File: config.mk
export PLATFORM = asap7
export DESIGN_NAME = mem_arb_flat
export DESIGN_NICKNAME = d
export VERILOG_FILES = /design/src/rtl/mem_arb_if.sv /design/src/rtl/mem_arb.sv /design/src/flat_wrapper.sv
export SDC_FILE = /design/constraint.sdc
export NUM_CORES = 1
export LEC_CHECK = 0
export ABC_CLOCK_PERIOD_IN_PS = 500
export BUFFER_PORTS_ARGS = -buffer_cell BUFx4_ASAP7_75t_R
export CAP_MARGIN = 0
export CORE_MARGIN = 1
export CORE_UTILIZATION = 51
export CORNER = TC
export CTS_CLUSTER_DIAMETER = 20
export DETAILED_ROUTE_END_ITERATION = 16
export PLACE_DENSITY = 0.83
export SLEW_MARGIN = 20
export SYNTH_ARGS = -nofsm -noshare
export SYNTH_HDL_FRONTEND = slang
export SYNTH_SLANG_ARGS = --single-unit
File: constraint.sdc
# times in ps, capacitances in fF
create_clock -name clk -period 500 [get_ports clk]
set_input_delay 100 -clock clk [delete_from_list [all_inputs] [get_ports clk]]
set_output_delay 100 -clock clk [all_outputs]
set_load 3 [all_outputs]
File: src/rtl/mem_arb_if.sv
// Bundles the three requester ports and the shared memory port of mem_arb.
// The arbiter uses the slave view; requesters and the memory model use the master view.
interface mem_arb_if #(
    parameter int AW = 16,
    parameter int DW = 32
);
    logic [2:0]      req;
    logic [2:0]      we;
    logic [3*AW-1:0] addr;
    logic [3*DW-1:0] wdata;
    logic [2:0]      done;
    logic            err;
    logic [DW-1:0]   rdata;
    logic [1:0]      gnt_id;
    logic            busy;
    logic            mem_req;
    logic            mem_we;
    logic [AW-1:0]   mem_addr;
    logic [DW-1:0]   mem_wdata;
    logic [DW-1:0]   mem_rdata;
    logic            mem_ack;

    modport slave (
        input  req, we, addr, wdata, mem_rdata, mem_ack,
        output done, err, rdata, gnt_id, busy,
        output mem_req, mem_we, mem_addr, mem_wdata
    );

    modport master (
        output req, we, addr, wdata, mem_rdata, mem_ack,
        input  done, err, rdata, gnt_id, busy,
        input  mem_req, mem_we, mem_addr, mem_wdata
    );
endinterface

File: src/rtl/mem_arb.sv
// Round-robin arbiter for the shared memory port: fetch, load/store and debug
// requesters, one outstanding transaction, ack-or-timeout completion.
module mem_arb #(
    parameter int AW      = 16,
    parameter int DW      = 32,
    parameter int TIMEOUT = 15
) (
    input  logic     clk,
    input  logic     rst,
    mem_arb_if.slave bus
);

    typedef enum logic [1:0] {
        IDLE = 2'd0,
        WAIT = 2'd1,
        DONE = 2'd2
    } state_t;

    localparam logic [7:0] CNT_LAST = 8'(TIMEOUT - 1);

    state_t          state_q;
    logic [1:0]      rr_last_q;
    logic [7:0]      cnt_q;
    logic [2:0]      done_q;
    logic            err_q;
    logic [DW-1:0]   rdata_q;
    logic [1:0]      gnt_q;
    logic            busy_q;
    logic            mem_req_q;
    logic            mem_we_q;
    logic [AW-1:0]   mem_addr_q;
    logic [DW-1:0]   mem_wdata_q;

    // Scan order starts just after the last winner: cand[0] is highest priority.
    logic [1:0]      cand [3];
    logic [2:0]      hit;
    logic            gnt_vld_d;
    logic [1:0]      gnt_d;

    generate
        for (genvar gi = 0; gi < 3; gi++) begin : g_scan
            logic [2:0] sum;
            assign sum       = {1'b0, rr_last_q} + 3'(gi + 1);
            assign cand[gi]  = (sum >= 3'd3) ? 2'(sum - 3'd3) : sum[1:0];
            assign hit[gi]   = bus.req[cand[gi]];
        end
    endgenerate

    always_comb begin
        gnt_vld_d = |hit;
        gnt_d     = cand[2];
        if (hit[0]) begin
            gnt_d = cand[0];
        end else if (hit[1]) begin
            gnt_d = cand[1];
        end
    end

    always_ff @(posedge clk or posedge rst) begin
        if (rst) begin
            state_q     <= IDLE;
            rr_last_q   <= 2'd2;
            cnt_q       <= '0;
            done_q      <= '0;
            err_q       <= 1'b0;
            rdata_q     <= '0;
            gnt_q       <= '0;
            busy_q      <= 1'b0;
            mem_req_q   <= 1'b0;
            mem_we_q    <= 1'b0;
            mem_addr_q  <= '0;
            mem_wdata_q <= '0;
        end else begin
            case (state_q)
                IDLE: begin
                    done_q <= '0;
                    err_q  <= 1'b0;
                    if (gnt_vld_d) begin
                        mem_req_q   <= 1'b1;
                        mem_we_q    <= bus.we[gnt_d];
                        mem_addr_q  <= bus.addr[gnt_d*AW +: AW];
                        mem_wdata_q <= bus.wdata[gnt_d*DW +: DW];
                        gnt_q       <= gnt_d;
                        rr_last_q   <= gnt_d;
                        cnt_q       <= '0;
                        busy_q      <= 1'b1;
                        state_q     <= WAIT;
                    end else begin
                        mem_req_q <= 1'b0;
                    end
                end
                WAIT: begin
                    // An ack on the final timeout edge still counts as success.
                    if (bus.mem_ack) begin
                        rdata_q   <= mem_we_q ? '0 : bus.mem_rdata;
                        mem_req_q <= 1'b0;
                        err_q     <= 1'b0;
                        done_q    <= 3'b001 << gnt_q;
                        state_q   <= DONE;
                    end else if (cnt_q == CNT_LAST) begin
                        rdata_q   <= '0;
                        mem_req_q <= 1'b0;
                        err_q     <= 1'b1;
                        done_q    <= 3'b001 << gnt_q;
                        state_q   <= DONE;
                    end else begin
                        cnt_q <= cnt_q + 8'd1;
                    end
                end
                DONE: begin
                    done_q  <= '0;
                    err_q   <= 1'b0;
                    busy_q  <= 1'b0;
                    state_q <= IDLE;
                end
                default: begin
                    state_q <= IDLE;
                end
            endcase
        end
    end

    assign bus.done      = done_q;
    assign bus.err       = err_q;
    assign bus.rdata     = rdata_q;
    assign bus.gnt_id    = gnt_q;
    assign bus.busy      = busy_q;
    assign bus.mem_req   = mem_req_q;
    assign bus.mem_we    = mem_we_q;
    assign bus.mem_addr  = mem_addr_q;
    assign bus.mem_wdata = mem_wdata_q;

endmodule

File: src/flat_wrapper.sv
// flat-port wrapper written by rule: the top's interface ports become plain ports
module mem_arb_flat 
#(
    parameter int AW      = 16,
    parameter int DW      = 32,
    parameter int TIMEOUT = 15
)
  (clk, rst, bus_req, bus_we, bus_addr, bus_wdata, bus_mem_rdata, bus_mem_ack, bus_done, bus_err, bus_rdata, bus_gnt_id, bus_busy, bus_mem_req, bus_mem_we, bus_mem_addr, bus_mem_wdata);
  mem_arb_if #(.AW(AW), .DW(DW)) bus_i ();
  input  logic clk;
  input  logic rst;
  input wire logic [$bits(bus_i.req)-1:0] bus_req;
  input wire logic [$bits(bus_i.we)-1:0] bus_we;
  input wire logic [$bits(bus_i.addr)-1:0] bus_addr;
  input wire logic [$bits(bus_i.wdata)-1:0] bus_wdata;
  input wire logic [$bits(bus_i.mem_rdata)-1:0] bus_mem_rdata;
  input wire logic [$bits(bus_i.mem_ack)-1:0] bus_mem_ack;
  output wire logic [$bits(bus_i.done)-1:0] bus_done;
  output wire logic [$bits(bus_i.err)-1:0] bus_err;
  output wire logic [$bits(bus_i.rdata)-1:0] bus_rdata;
  output wire logic [$bits(bus_i.gnt_id)-1:0] bus_gnt_id;
  output wire logic [$bits(bus_i.busy)-1:0] bus_busy;
  output wire logic [$bits(bus_i.mem_req)-1:0] bus_mem_req;
  output wire logic [$bits(bus_i.mem_we)-1:0] bus_mem_we;
  output wire logic [$bits(bus_i.mem_addr)-1:0] bus_mem_addr;
  output wire logic [$bits(bus_i.mem_wdata)-1:0] bus_mem_wdata;
  assign bus_i.req = bus_req;
  assign bus_i.we = bus_we;
  assign bus_i.addr = bus_addr;
  assign bus_i.wdata = bus_wdata;
  assign bus_i.mem_rdata = bus_mem_rdata;
  assign bus_i.mem_ack = bus_mem_ack;
  assign bus_done = bus_i.done;
  assign bus_err = bus_i.err;
  assign bus_rdata = bus_i.rdata;
  assign bus_gnt_id = bus_i.gnt_id;
  assign bus_busy = bus_i.busy;
  assign bus_mem_req = bus_i.mem_req;
  assign bus_mem_we = bus_i.mem_we;
  assign bus_mem_addr = bus_i.mem_addr;
  assign bus_mem_wdata = bus_i.mem_wdata;
  mem_arb #(.AW(AW), .DW(DW), .TIMEOUT(TIMEOUT)) u_core (.clk(clk), .rst(rst), .bus(bus_i));
endmodule
== Word-level counts from Yosys, hierarchy flattened ==
Index checks and enable logic that the tools add are counted.
Widths: inputs -> output; s select.

* Memories: 0
* Logic and storage cells: 86
* Bits in latches: 0
* Memory bits (read-only): 0
* Memory bits (writable): 0
* Input port bits: 185
* Output and inout port bits: 89
* Bits in registers: 101

* Equal/unequal tests: 7
* Reduce and logical (&&, ||, !) cells: 14
* $add $sub $neg: 7
* Magnitude comparators: 7
* Muxes and demuxes: 36
* Shift-type cells: 3
* Multiply operators: 0
* Divide/modulo/power cells: 0
* Bitwise gates (word level): 0

{| class="wikitable"
|+ Operators with widths
! kind !! count
|-
| $mux 32 || 3
|-
| $shiftx 96x8->32 || 1
|-
| $shiftx 48x7->16 || 1
|-
| $mux 8 || 3
|-
| $mux 2 || 8
|-
| $pmux 8 s2 || 1
|-
| $lt 2x3->1 const B || 4
|-
| $reduce_and 2->1 || 6
|-
| $mux 1 || 10
|-
| $ge 3x2->1 const B || 3
|-
| $add 8x1->8 const B || 1
|-
| $bmux 1 s2 || 4
|-
| $eq 8x4->1 const B || 1
|-
| $reduce_bool 2->1 || 4
|-
| $add 2x2->3 const B || 2
|-
| $mux 3 || 2
|-
| $pmux 1 s2 || 3
|-
| $pmux 3 s2 || 1
|-
| $sub 2x2->2 const B || 3
|-
| $ne 2x2->1 const B || 2
|-
| $pmux 2 s2 || 1
|-
| $reduce_and 4->1 || 1
|-
| $add 2x1->3 const B || 1
|-
| $ne 3x2->1 const B || 1
|-
| 7 further kinds || 7
|}

== Depth between registers and ports, before layout ==
Gate-level depths: netlist (run 1).

* Depth in word-level cells: 9
* Depth in mapped cells: 10

== Worst setup path after synthesis (run 1) ==
OpenSTA, ideal clock, no wires.

* Path type: input -> register
* Start point: in bus_req[2]
* End point: reg u_core.mem_wdata_q[19], in the netlist u_core.bus.mem_wdata[19]
* Arrival: 304.2 ps
* Buffers on the path: 4
* Setup slack: 187.1 ps
* Library setup time: 8.7 ps
* Stages on the path: 9
* Cells stage by stage: OR2x2 -> AO32x1 -> BUFx3 -> AO21x1 -> BUFx6f -> BUFx6f -> BUFx6f -> AO21x1 -> AO221x1

* Word-level cells in the longest chain between the ends: 5

{| class="wikitable"
|+ RTL lines
! item !! RTL line !! RTL
|-
| start, declared || flat_wrapper.sv:12 || <nowiki>input wire logic [$bits(bus_i.req)-1:0] bus_req;</nowiki>
|-
| $bmux 1 s2 || mem_arb.sv:45 || <nowiki>assign hit[gi] = bus.req[cand[gi]];</nowiki>
|-
| $mux 1 (implied by the code) || mem_arb.sv:45 ||
|-
| $mux 2 || mem_arb.sv:54 || <nowiki>end else if (hit[1]) begin</nowiki>
|-
| $mux 2 || mem_arb.sv:52 || <nowiki>if (hit[0]) begin</nowiki>
|-
| $shiftx 96x8->32 || mem_arb.sv:82 || <nowiki>mem_wdata_q <= bus.wdata[gnt_d*DW +: DW];</nowiki>
|-
| end signal, assigned || mem_arb.sv:82 ||
|-
| end, declared || mem_arb.sv:32 || <nowiki>logic [DW-1:0] mem_wdata_q;</nowiki>
|}

Several ways; a longest one is shown, not always the timed one. The select of a mux whose other input is x is not followed.
A chain may end at the register's enable or synchronous reset.

==> flow_summary.yaml, run 1 <==
yosys:
  synth_top_area_cell: "DFFASRHQNx1"
  ys_seq_area_frac: 0.4392
  ys_ff_latch: 100
  synthFlopType: "DFFASRHQNx1"
  synth.area.top_cells: "DFFASRHQNx1 (44%), AOI211x1 (10%), AO21x1 (9.0%)"
  synth.avg_cell_area_um2: 0.1368
  synthTopCellsByCount: "INVx1 (143), DFFASRHQNx1 (100), AO21x1 (89), BUFx2 (55), AND4x1 (52)"
  synth_most_common_cell: "INVx1"
  ys_warn_count: 1
  synthCells: 631
  synth_cell_types: 30
  async_flop_share: 1.000
  synth_top_area_share: 0.4392
  netlist_area_um2: 86.31
clock_network:
  cts_buffer_depth: 2
  cts-resized-gates: 0
  htree_levels: 3
  clk_latency_ps: 68
  cts_root_buffer: "BUFx4"
  tritoncts: "built"
  cts_setup_buffers: 0
  cts.sinks: 100
  cts_buffers: 9
  clk_pin_slew_ps: 33
  postCtsHoldBufs: 0
power:
  switching_power_uw: 604.8
  internal_power_uw: 779.8
  clkPwrFrac: 0.098
  p_leak_uw: 0.08494
  irDropWorstVdd_mv: 3.389
  swShare: 0.4367
  pwr-share-seq: 0.293
  powerDensity_mw_per_mm2: 11610
  combPwrFrac: 0.610
critical_path:
  endpoint: "u_core.bus.mem_addr[1]"
  cp.arrival_ps: 408
  required_ps: 550
  rr_endpoint: "u_core.bus.mem_addr[1]"
  start_kind: "register"
  cp-end-kind: "register"
  rrSetupSlack_ps: 142
  startpoint: "u_core.bus.gnt_id[0]"
  r2r-start: "u_core.bus.gnt_id[0]"
  worstPathMaxFanout: 55
  worstSetupPathType: "register to register"
  reg2reg_depth: 4
sta:
  tns_ps: 0
  skew_ps: 5.681
  relSlewSlack: 0.2528
  worstMarginPinSlew_ps: 239.1
  period_needed_ps: 358.4
  rsz0062_at_grt: "no"
  finalMaxSlewViolations: 0
  max_clock_freq_mhz: 2790
  hold_viol_final: 0
  layout_setup_ws_ps: 141.6
  fin_crit_sh: 0.7169
  setup_viol: 0
global_routing:
  grt_use_total: 0.1235
  grt_max_degree: 56
  grt_pass1_wl_um: 3587
  grt_pass1_vias: 7010
  globalRouteOverflowTotal: 0
floorplanning:
  start_util: 0.5248
  ioPinCount: 274
  fp.coreArea_um2: 164.5
  fp.dieW_um: 15.01
  rows: 47
  die_h_um: 15.01
  dieArea_um2: 225.3
place:
  port_buffers: 273
  place.detailed.hpwl_um: 1705
  placed_cell_area_um2: 117.4
  gp_congestion: 0.5639
  pre_cts_slack_ps: 121.7
drt:
  m3_length_um: 966
  remaining_drc_errors: 0
  drt_first_iter_violations: 254
  final_antenna_net_count: 0
  wl_m2_um: 767
  routedWlPerCell_um: 2.183
  m4_length_um: 369
  firstDrtPassIters: 4
  wl_um: 2316
  vias: 7480
  viasPerCell: 7.050
cells_and_area:
  drive_gt1_frac: 0.3340
  area_growth_pct: 38.23
  fin_area_um2: 119.3
  n_antenna_cell: 0
  nNetsFinal: 1147
status:
  status: "finished, final reports clean"
min_path:
  min_path_type: "input pin to register"
  worstHoldStart: "bus_mem_ack"
run:
  drv_cap: 0
routing by layer:
layer | vias to the layer above | share of wire | GRT usage
M2 | 3906 | 0.33 | 0.2720
M7 | - | 0 | 0
M5 | 0 | 0.092 | 0.07220
M6 | 0 | 0 | 0
M4 | 162 | 0.16 | 0.06646
M1 | 2772 | - | -
M3 | 640 | 0.42 | 0.2090
final cells by class:
cell class / instances / area, µm²
inverters: 145 / 6.430
fillers: 868 / 45.15
tie cells: 100 / 4.374
repair buffers: 284 / 28.88
flip-flops and latches: 100 / 37.91
clock inverters: 7 / 0.9914
multi-input cells: 322 / 37.06
well taps: 94 / 2.741
clock buffers: 9 / 0.9185
worst max-delay path, cell delays in order, from the launching register on:
cell and delay (ps):
DFFASRHQNx1 94, OA211x2 46, OA21x2 96, AND4x1 49, AO221x1 23
placed cells by master, fill, tap and decap left out, types with 2 or more instances in the layout:
master	instances
AND3x1	34
AO21x2	3
AO21x1	87
INVx1	142
INVx4	2
OA21x2	6
AND4x1	52
OAI21x1	10
OR4x1	2
AO221x1	49
OR3x1	7
BUFx3	10
INVx5	2
OA211x2	4
DFFASRHQNx1	100
TIEHIx1	100
BUFx4	282
INVx6	2
NAND2x1	5
AOI211x1	50
AND2x2	4
state kept, by name (all words and copies together), names as in the netlist:
name / count
u_core.bus.mem_addr: 16
u_core.bus.rdata: 32
u_core.bus.mem_req: 1
u_core.state_q: 2
u_core.bus.mem_we: 1
u_core.cnt_q: 8
u_core.rr_last_q: 1
u_core.bus.busy: 1
u_core.bus.done: 3
u_core.bus.gnt_id: 2
u_core.bus.err: 1
u_core.bus.mem_wdata: 32
power by group through the flow:
stage | Sequential, µW | Clock [µW] | Combinational, µW
CTS | 405 | 137 | 846
floorplan | 402 | 0 | 622
global placement | 411 | 0 | 840
global route | 410 | 143 | 882
detailed placement | 412 | 0 | 844
finish | 405 | 135 | 844
through the flow:
step / utilization / cells / hold slack [ps] / power, µW
floorplan: - / 730 / 54.87 / 1024
global placement: 0.7138 / 1045 / 57.11 / 1251
detailed placement: 0.7138 / 1045 / 58.00 / 1257
CTS: 0.7254 / 1061 / 42.19 / 1388
global route: 0.7254 / 1061 / 39.41 / 1435
finish: 0.7254 / 1061 / 45.02 / 1385
cell families after synthesis:
group / count (synthesis) / synth area share
compound gates: 212 / 0.3059
xor+xnor: 1 / 0.001858
buf+inv: 208 / 0.1314
flops: 100 / 0.4392
other cells: 1 / 0.0005068
simple gates: 109 / 0.1211
how the worst min path moves through the flow:
| stage | slack (ps) | depth (start not counted) | endpoint |
|---|---|---|---|
| floorplan | 55 | 1 | u_core.bus.err |
| global placement | 57 | 1 | u_core.bus.err |
| detailed placement | 58 | 1 | u_core.bus.err |
| CTS | 42 | 2 | u_core.bus.err |
| global route | 39 | 2 | u_core.bus.err |
| finish | 45 | 2 | u_core.bus.err |
No activity file was read; power rests on OpenSTA's default activity.
==> run 2: changes to the inputs <==
--- a/config.mk
+++ b/config.mk
@@ -5,15 +5,15 @@
 export SDC_FILE = /design/constraint.sdc
 export NUM_CORES = 1
 export LEC_CHECK = 0
-export ABC_CLOCK_PERIOD_IN_PS = 500
+export ABC_CLOCK_PERIOD_IN_PS = 310
 export BUFFER_PORTS_ARGS = -buffer_cell BUFx4_ASAP7_75t_R
 export CAP_MARGIN = 0
 export CORE_MARGIN = 1
-export CORE_UTILIZATION = 51
+export CORE_UTILIZATION = 46
 export CORNER = TC
 export CTS_CLUSTER_DIAMETER = 20
 export DETAILED_ROUTE_END_ITERATION = 16
-export PLACE_DENSITY = 0.83
+export PLACE_DENSITY = 0.79
 export SLEW_MARGIN = 20
 export SYNTH_ARGS = -nofsm -noshare
 export SYNTH_HDL_FRONTEND = slang
==> constraint.sdc (replaced) <==
# times in ps, capacitances in fF
create_clock -name clk -period 310 [get_ports clk]
set_input_delay 62 -clock clk [delete_from_list [all_inputs] [get_ports clk]]
set_output_delay 62 -clock clk [all_outputs]
set_load 3 [all_outputs]
==> flow_summary.yaml, run 2 (same netlist as run 1, synthesis figures left out) <==
floorplanning:
  rows: 50
  ioPinCount: 274
  dieArea_um2: 246.4
  fp.coreArea_um2: 184.4
  die_h_um: 15.70
  start_util: 0.4680
  fp.dieW_um: 15.70
place:
  gp_congestion: 0.5739
  dp.cells: 1061
  port_buffers: 273
  place.detailed.hpwl_um: 1816
clock_network:
  cts_buffers: 9
  cts.sinks: 100
  htree_levels: 3
  clk_latency_ps: 66
  clk_pin_slew_ps: 28
  cts_buffer_depth: 2
  cts_root_buffer: "BUFx4"
  tritoncts: "built"
drt:
  viasPerCell: 7.094
  wl_um: 2420
  remaining_drc_errors: 0
  vias: 7640
  drt_first_iter_violations: 178
  final_antenna_net_count: 0
  routedWlPerCell_um: 2.247
  firstDrtPassIters: 4
critical_path:
  required_ps: 358
  worstSetupPathType: "register to register"
  crit_chain: "AOI211x1, AO21x1, OA21x2, NOR2x1, BUFx6f, AO221x1"
  slowest_stage: "DFFASRHQNx1"
  cp-end-kind: "register"
  path_buf_inv: 1
  start_kind: "register"
  worstPathMaxFanout: 49
  cp.arrival_ps: 350
  max_stage_delay_ps: 92
  critical_path.top_delay_family: "compound AO/OA/AOI/OAI gates"
sta:
  max_clock_freq_mhz: 3310
  period_needed_ps: 302.1
  relSlewSlack: 0.6421
  worstMarginPinSlew_ps: 114.5
  hold_slack_ps: 11.16
  finalMaxSlewViolations: 0
  hold_viol_final: 0
  skew_ps: 4.409
  rsz0062_at_grt: "no"
  setup_viol: 0
  tns_ps: 0
  fin_crit_sh: 0.9745
min_path:
  min_path_type: "input pin to register"
power:
  irDropWorstVdd_mv: 6.374
  powerDensity_mw_per_mm2: 18850
  p_leak_uw: 0.08749
global_routing:
  globalRouteOverflowTotal: 0
  grt_use_total: 0.1159
  grt_pass1_vias: 6976
  grt_pass1_wl_um: 3598
  gr-usage-m3: 0.2123
  m2_usage: 0.2435
  use_m4: 0.05948
  grt_max_degree: 51
  busiest_layer: "M2"
cells_and_area:
  n_antenna_cell: 0
  drive_gt1_frac: 0.3408
  area_growth_pct: 40.12
  layout_common_cells: "BUFx4 (283), INVx1 (142), DFFASRHQNx1 (100), TIEHIx1 (100), AO21x1 (87)"
  stdcell_count: 1077
  nNetsFinal: 1159
  utilization: 0.6557
  layout_commonest_cell: "BUFx4"
run:
  drv_cap: 0
status:
  status: "finished, final reports clean"
[run 2: report_power, final]
part / internal [µW] / switching [µW] / total, µW
clock network: 81.9 / 126 / 208
registers: 585 / 66.5 / 651
logic: 642 / 778 / 1420
total: 1310 / 971 / 2280
[run 2: through the flow]
step | power, µW | area, µm² | setup WS [ps]
global route | 2357 | 120.9 | 4.083
finish | 2280 | 120.9 | 7.920
CTS | 2275 | 120.7 | 8.861
detailed placement | 2073 | 119.1 | 9.891
floorplan | 1650 | 90.66 | 26.25
global placement | 2062 | 119.1 | 16.07
[run 2: worst reg2reg max path: cells and delay by family, from the launching register on]
family	cells	stage delay, ps
AOI/OAI and AO/OA	4	145
buffers and inverters	1	31
DFF	1	92
and+or+nand+nor	1	16
[run 2: final cells by class]
cell class / instances / area (µm²)
Clock buffer: 11 / 1.298
Clock inverter: 3 / 0.2624
Fill cell: 991 / 63.50
Inverter: 145 / 6.444
Multi-Input combinational cell: 322 / 37.06
Sequential cell: 100 / 37.91
Tap cell: 100 / 2.916
Tie cell: 100 / 4.374
Timing Repair Buffer: 296 / 30.68
[run 2: path summary, 6_finish.rpt]
| kind | slack (ps) | start | cells after the start | end |
|---|---|---|---|---|
| worst max-delay path | 8 | u_core.bus.gnt_id[0] | 6 | u_core.bus.mem_wdata[26] |
| worst min-delay path | 11 | bus_mem_ack | 2 | u_core.bus.err |
| worst max register to register | 8 | u_core.bus.gnt_id[0] | 6 | u_core.bus.mem_wdata[26] |
| worst min register to register | 56 | u_core.bus.err | 1 | u_core.bus.err |
| max in group asynchronous | 198 | rst | 3 | u_core.bus.rdata[13] |
| min in group asynchronous | 16 | rst | 2 | u_core.bus.rdata[14] |
[run 2: timing repair]
action	in CTS	in global routing
setup buffers	0	1
setup endpoints to repair	0	15
gates resized for setup	0	2
hold buffers	0	0
[run 2: metal layers]
| layer | wire length [µm] | vias to the layer above |
|---|---|---|
| M6 | 0 | 0 |
| M4 | 368 | 173 |
| M7 | 0 | - |
| M2 | 783 | 4029 |
| M1 | - | 2794 |
| M3 | 1073 | 642 |
| M5 | 194 | 2 |
==> run 3: changes to the inputs <==
--- a/config.mk
+++ b/config.mk
@@ -13,7 +13,8 @@
 export CORNER = TC
 export CTS_CLUSTER_DIAMETER = 20
 export DETAILED_ROUTE_END_ITERATION = 16
-export PLACE_DENSITY = 0.79
+export PLACE_DENSITY = 0.9
+export SETUP_SLACK_MARGIN = 30.0
 export SLEW_MARGIN = 20
 export SYNTH_ARGS = -nofsm -noshare
 export SYNTH_HDL_FRONTEND = slang
==> flow_summary.yaml, run 3 (same netlist as run 1, synthesis figures left out) <==
place:
  place.detailed.hpwl_um: 1849
  gp_congestion: 0.5685
  placed_cell_area_um2: 119.5
  port_buffers: 273
power:
  internal_power_uw: 1383
  switching_power_uw: 1020
  clkPwrFrac: 0.087
  p_leak_uw: 0.09265
  powerDensity_mw_per_mm2: 19330
  combPwrFrac: 0.644
  irDropWorstVdd_mv: 5.711
  swShare: 0.4245
  pwr-share-seq: 0.269
floorplanning:
  rows: 50
  dieArea_um2: 246.4
  die_h_um: 15.70
  fp.dieW_um: 15.70
  fp.coreArea_um2: 184.4
  start_util: 0.4680
  ioPinCount: 274
min_path:
  min_path_type: "input pin to register"
  holdPathEnd: "u_core.bus.err"
  worstHoldStart: "bus_mem_ack"
  min_delay_path_depth: 2
critical_path:
  cp-end-kind: "register"
  reg2reg_depth: 8
  startpoint: "u_core.bus.gnt_id[0]"
  worstPathMaxFanout: 6
  rr_endpoint: "u_core.bus.mem_wdata[21]"
  worstSetupPathType: "register to register"
  cp.arrival_ps: 334
  r2r-start: "u_core.bus.gnt_id[0]"
  start_kind: "register"
  required_ps: 360
  rrSetupSlack_ps: 26
drt:
  viasPerCell: 7.161
  wl_um: 2537
  vias: 7856
  final_antenna_net_count: 0
  firstDrtPassIters: 4
  routedWlPerCell_um: 2.313
  drt_first_iter_violations: 210
  remaining_drc_errors: 0
cells_and_area:
  layout_common_cells: "BUFx4 (284), INVx1 (142), DFFASRHQNx1 (100), TIEHIx1 (100), AO21x1 (87)"
  utilization: 0.6740
  n_antenna_cell: 0
  nNetsFinal: 1177
  fin_area_um2: 124.3
  layout_commonest_cell: "BUFx4"
  area_growth_pct: 44.02
  drive_gt1_frac: 0.3551
sta:
  period_needed_ps: 284.4
  fin_crit_sh: 0.9173
  tns_ps: 0
  skew_ps: 4.922
  relSlewSlack: 0.6247
  finalMaxSlewViolations: 0
  rsz0062_at_grt: "yes"
  worstMarginPinSlew_ps: 120.1
  setup_viol: 0
  hold_viol_final: 0
  max_clock_freq_mhz: 3517
clock_network:
  clk_pin_slew_ps: 30
  tritoncts: "built"
  postCtsHoldBufs: 0
  cts_buffer_depth: 2
  htree_levels: 3
  cts_root_buffer: "BUFx4"
  cts_buffers: 9
  cts.sinks: 100
  clk_latency_ps: 68
global_routing:
  grt_pass1_vias: 7294
  grt_pass1_wl_um: 3744
  grt_max_degree: 51
  grt_use_total: 0.1189
  globalRouteOverflowTotal: 0
status:
  status: "finished, final reports clean"
run:
  drv_cap: 0
-- run 3: cell count changes in the layout (fill, tap and decap cells not counted), moves of 2 or more --
cell | before | now
BUFx16f | 0 | 2
INVx5 | 1 | 3
INVx6 | 0 | 2
BUFx10 | 1 | 3
BUFx3 | 10 | 16
BUFx12f | 0 | 5
-- run 3: what timing repair did --
| item | CTS | global route |
|---|---|---|
| pin swaps | 0 | 12 |
| gates resized for setup | 3 | 27 |
| endpoints found under the setup margin | 81 | 60 |
| cloned | 0 | 8 |
| setup buffers | 1 | 8 |
-- run 3: area by class of cell --
type	instances	area, µm²
clock buffer	10	0.9914
sequential	100	37.91
tap	100	2.916
inverter	145	6.474
timing repair buffer	314	33.93
fill	945	60.13
tie	100	4.374
clock inverter	6	0.5978
multi-input combinational	322	37.12
-- run 3: per-layer routing --
layer / share of wire / routed length (µm) / track usage
M2: 0.31 / 778 / 0.2470
M3: 0.45 / 1132 / 0.2199
M4: 0.15 / 377 / 0.04906
M5: 0.095 / 242 / 0.07017
M6: 0.0016 / 4 / 0.006221
M7: 0 / 0 / 0
-- run 3: critical path, stage by stage (launching register included) --
cell and delay, ps:
DFFASRHQNx1 70, BUFx6f 27, INVx4 8, AO32x2 31
AO21x2 27, BUFx6f 28, BUFx12f 21, AND4x1 30
AO221x1 22
-- run 3: per-stage QoR --
step	worst slack, ps	power (µW)	instances	hold WS, ps
5_1_grt	21.51	2481	1097	4.273
3_5_place_dp	13.49	2083	1064	57.66
3_3_place_gp	17.57	2066	1064	57.20
4_1_cts	25.28	2292	1081	6.497
2_1_floorplan	32.49	1652	730	54.87
6_report	25.64	2403	1097	8.598
-- run 3: how the worst max path moves through the flow --
| stage | end | cells after the start |
|---|---|---|
| global route | u_core.bus.mem_wdata[21] | 8 |
| floorplan | u_core.bus.mem_wdata[20] | 10 |
| finish | u_core.bus.mem_wdata[21] | 8 |
| CTS | u_core.bus.mem_wdata[18] | 7 |
| global placement | u_core.bus.mem_wdata[0] | 5 |
| detailed placement | u_core.bus.mem_wdata[16] | 5 |
-- run 3: power by group through the flow --
stage          registers [µW]  logic, µW  clock network (µW)
2_1_floorplan             648       1000                   0
3_3_place_gp              659       1410                   0
3_5_place_dp              663       1420                   0
4_1_cts                   648       1430                 209
5_1_grt                   654       1610                 220
6_report                  647       1550                 208
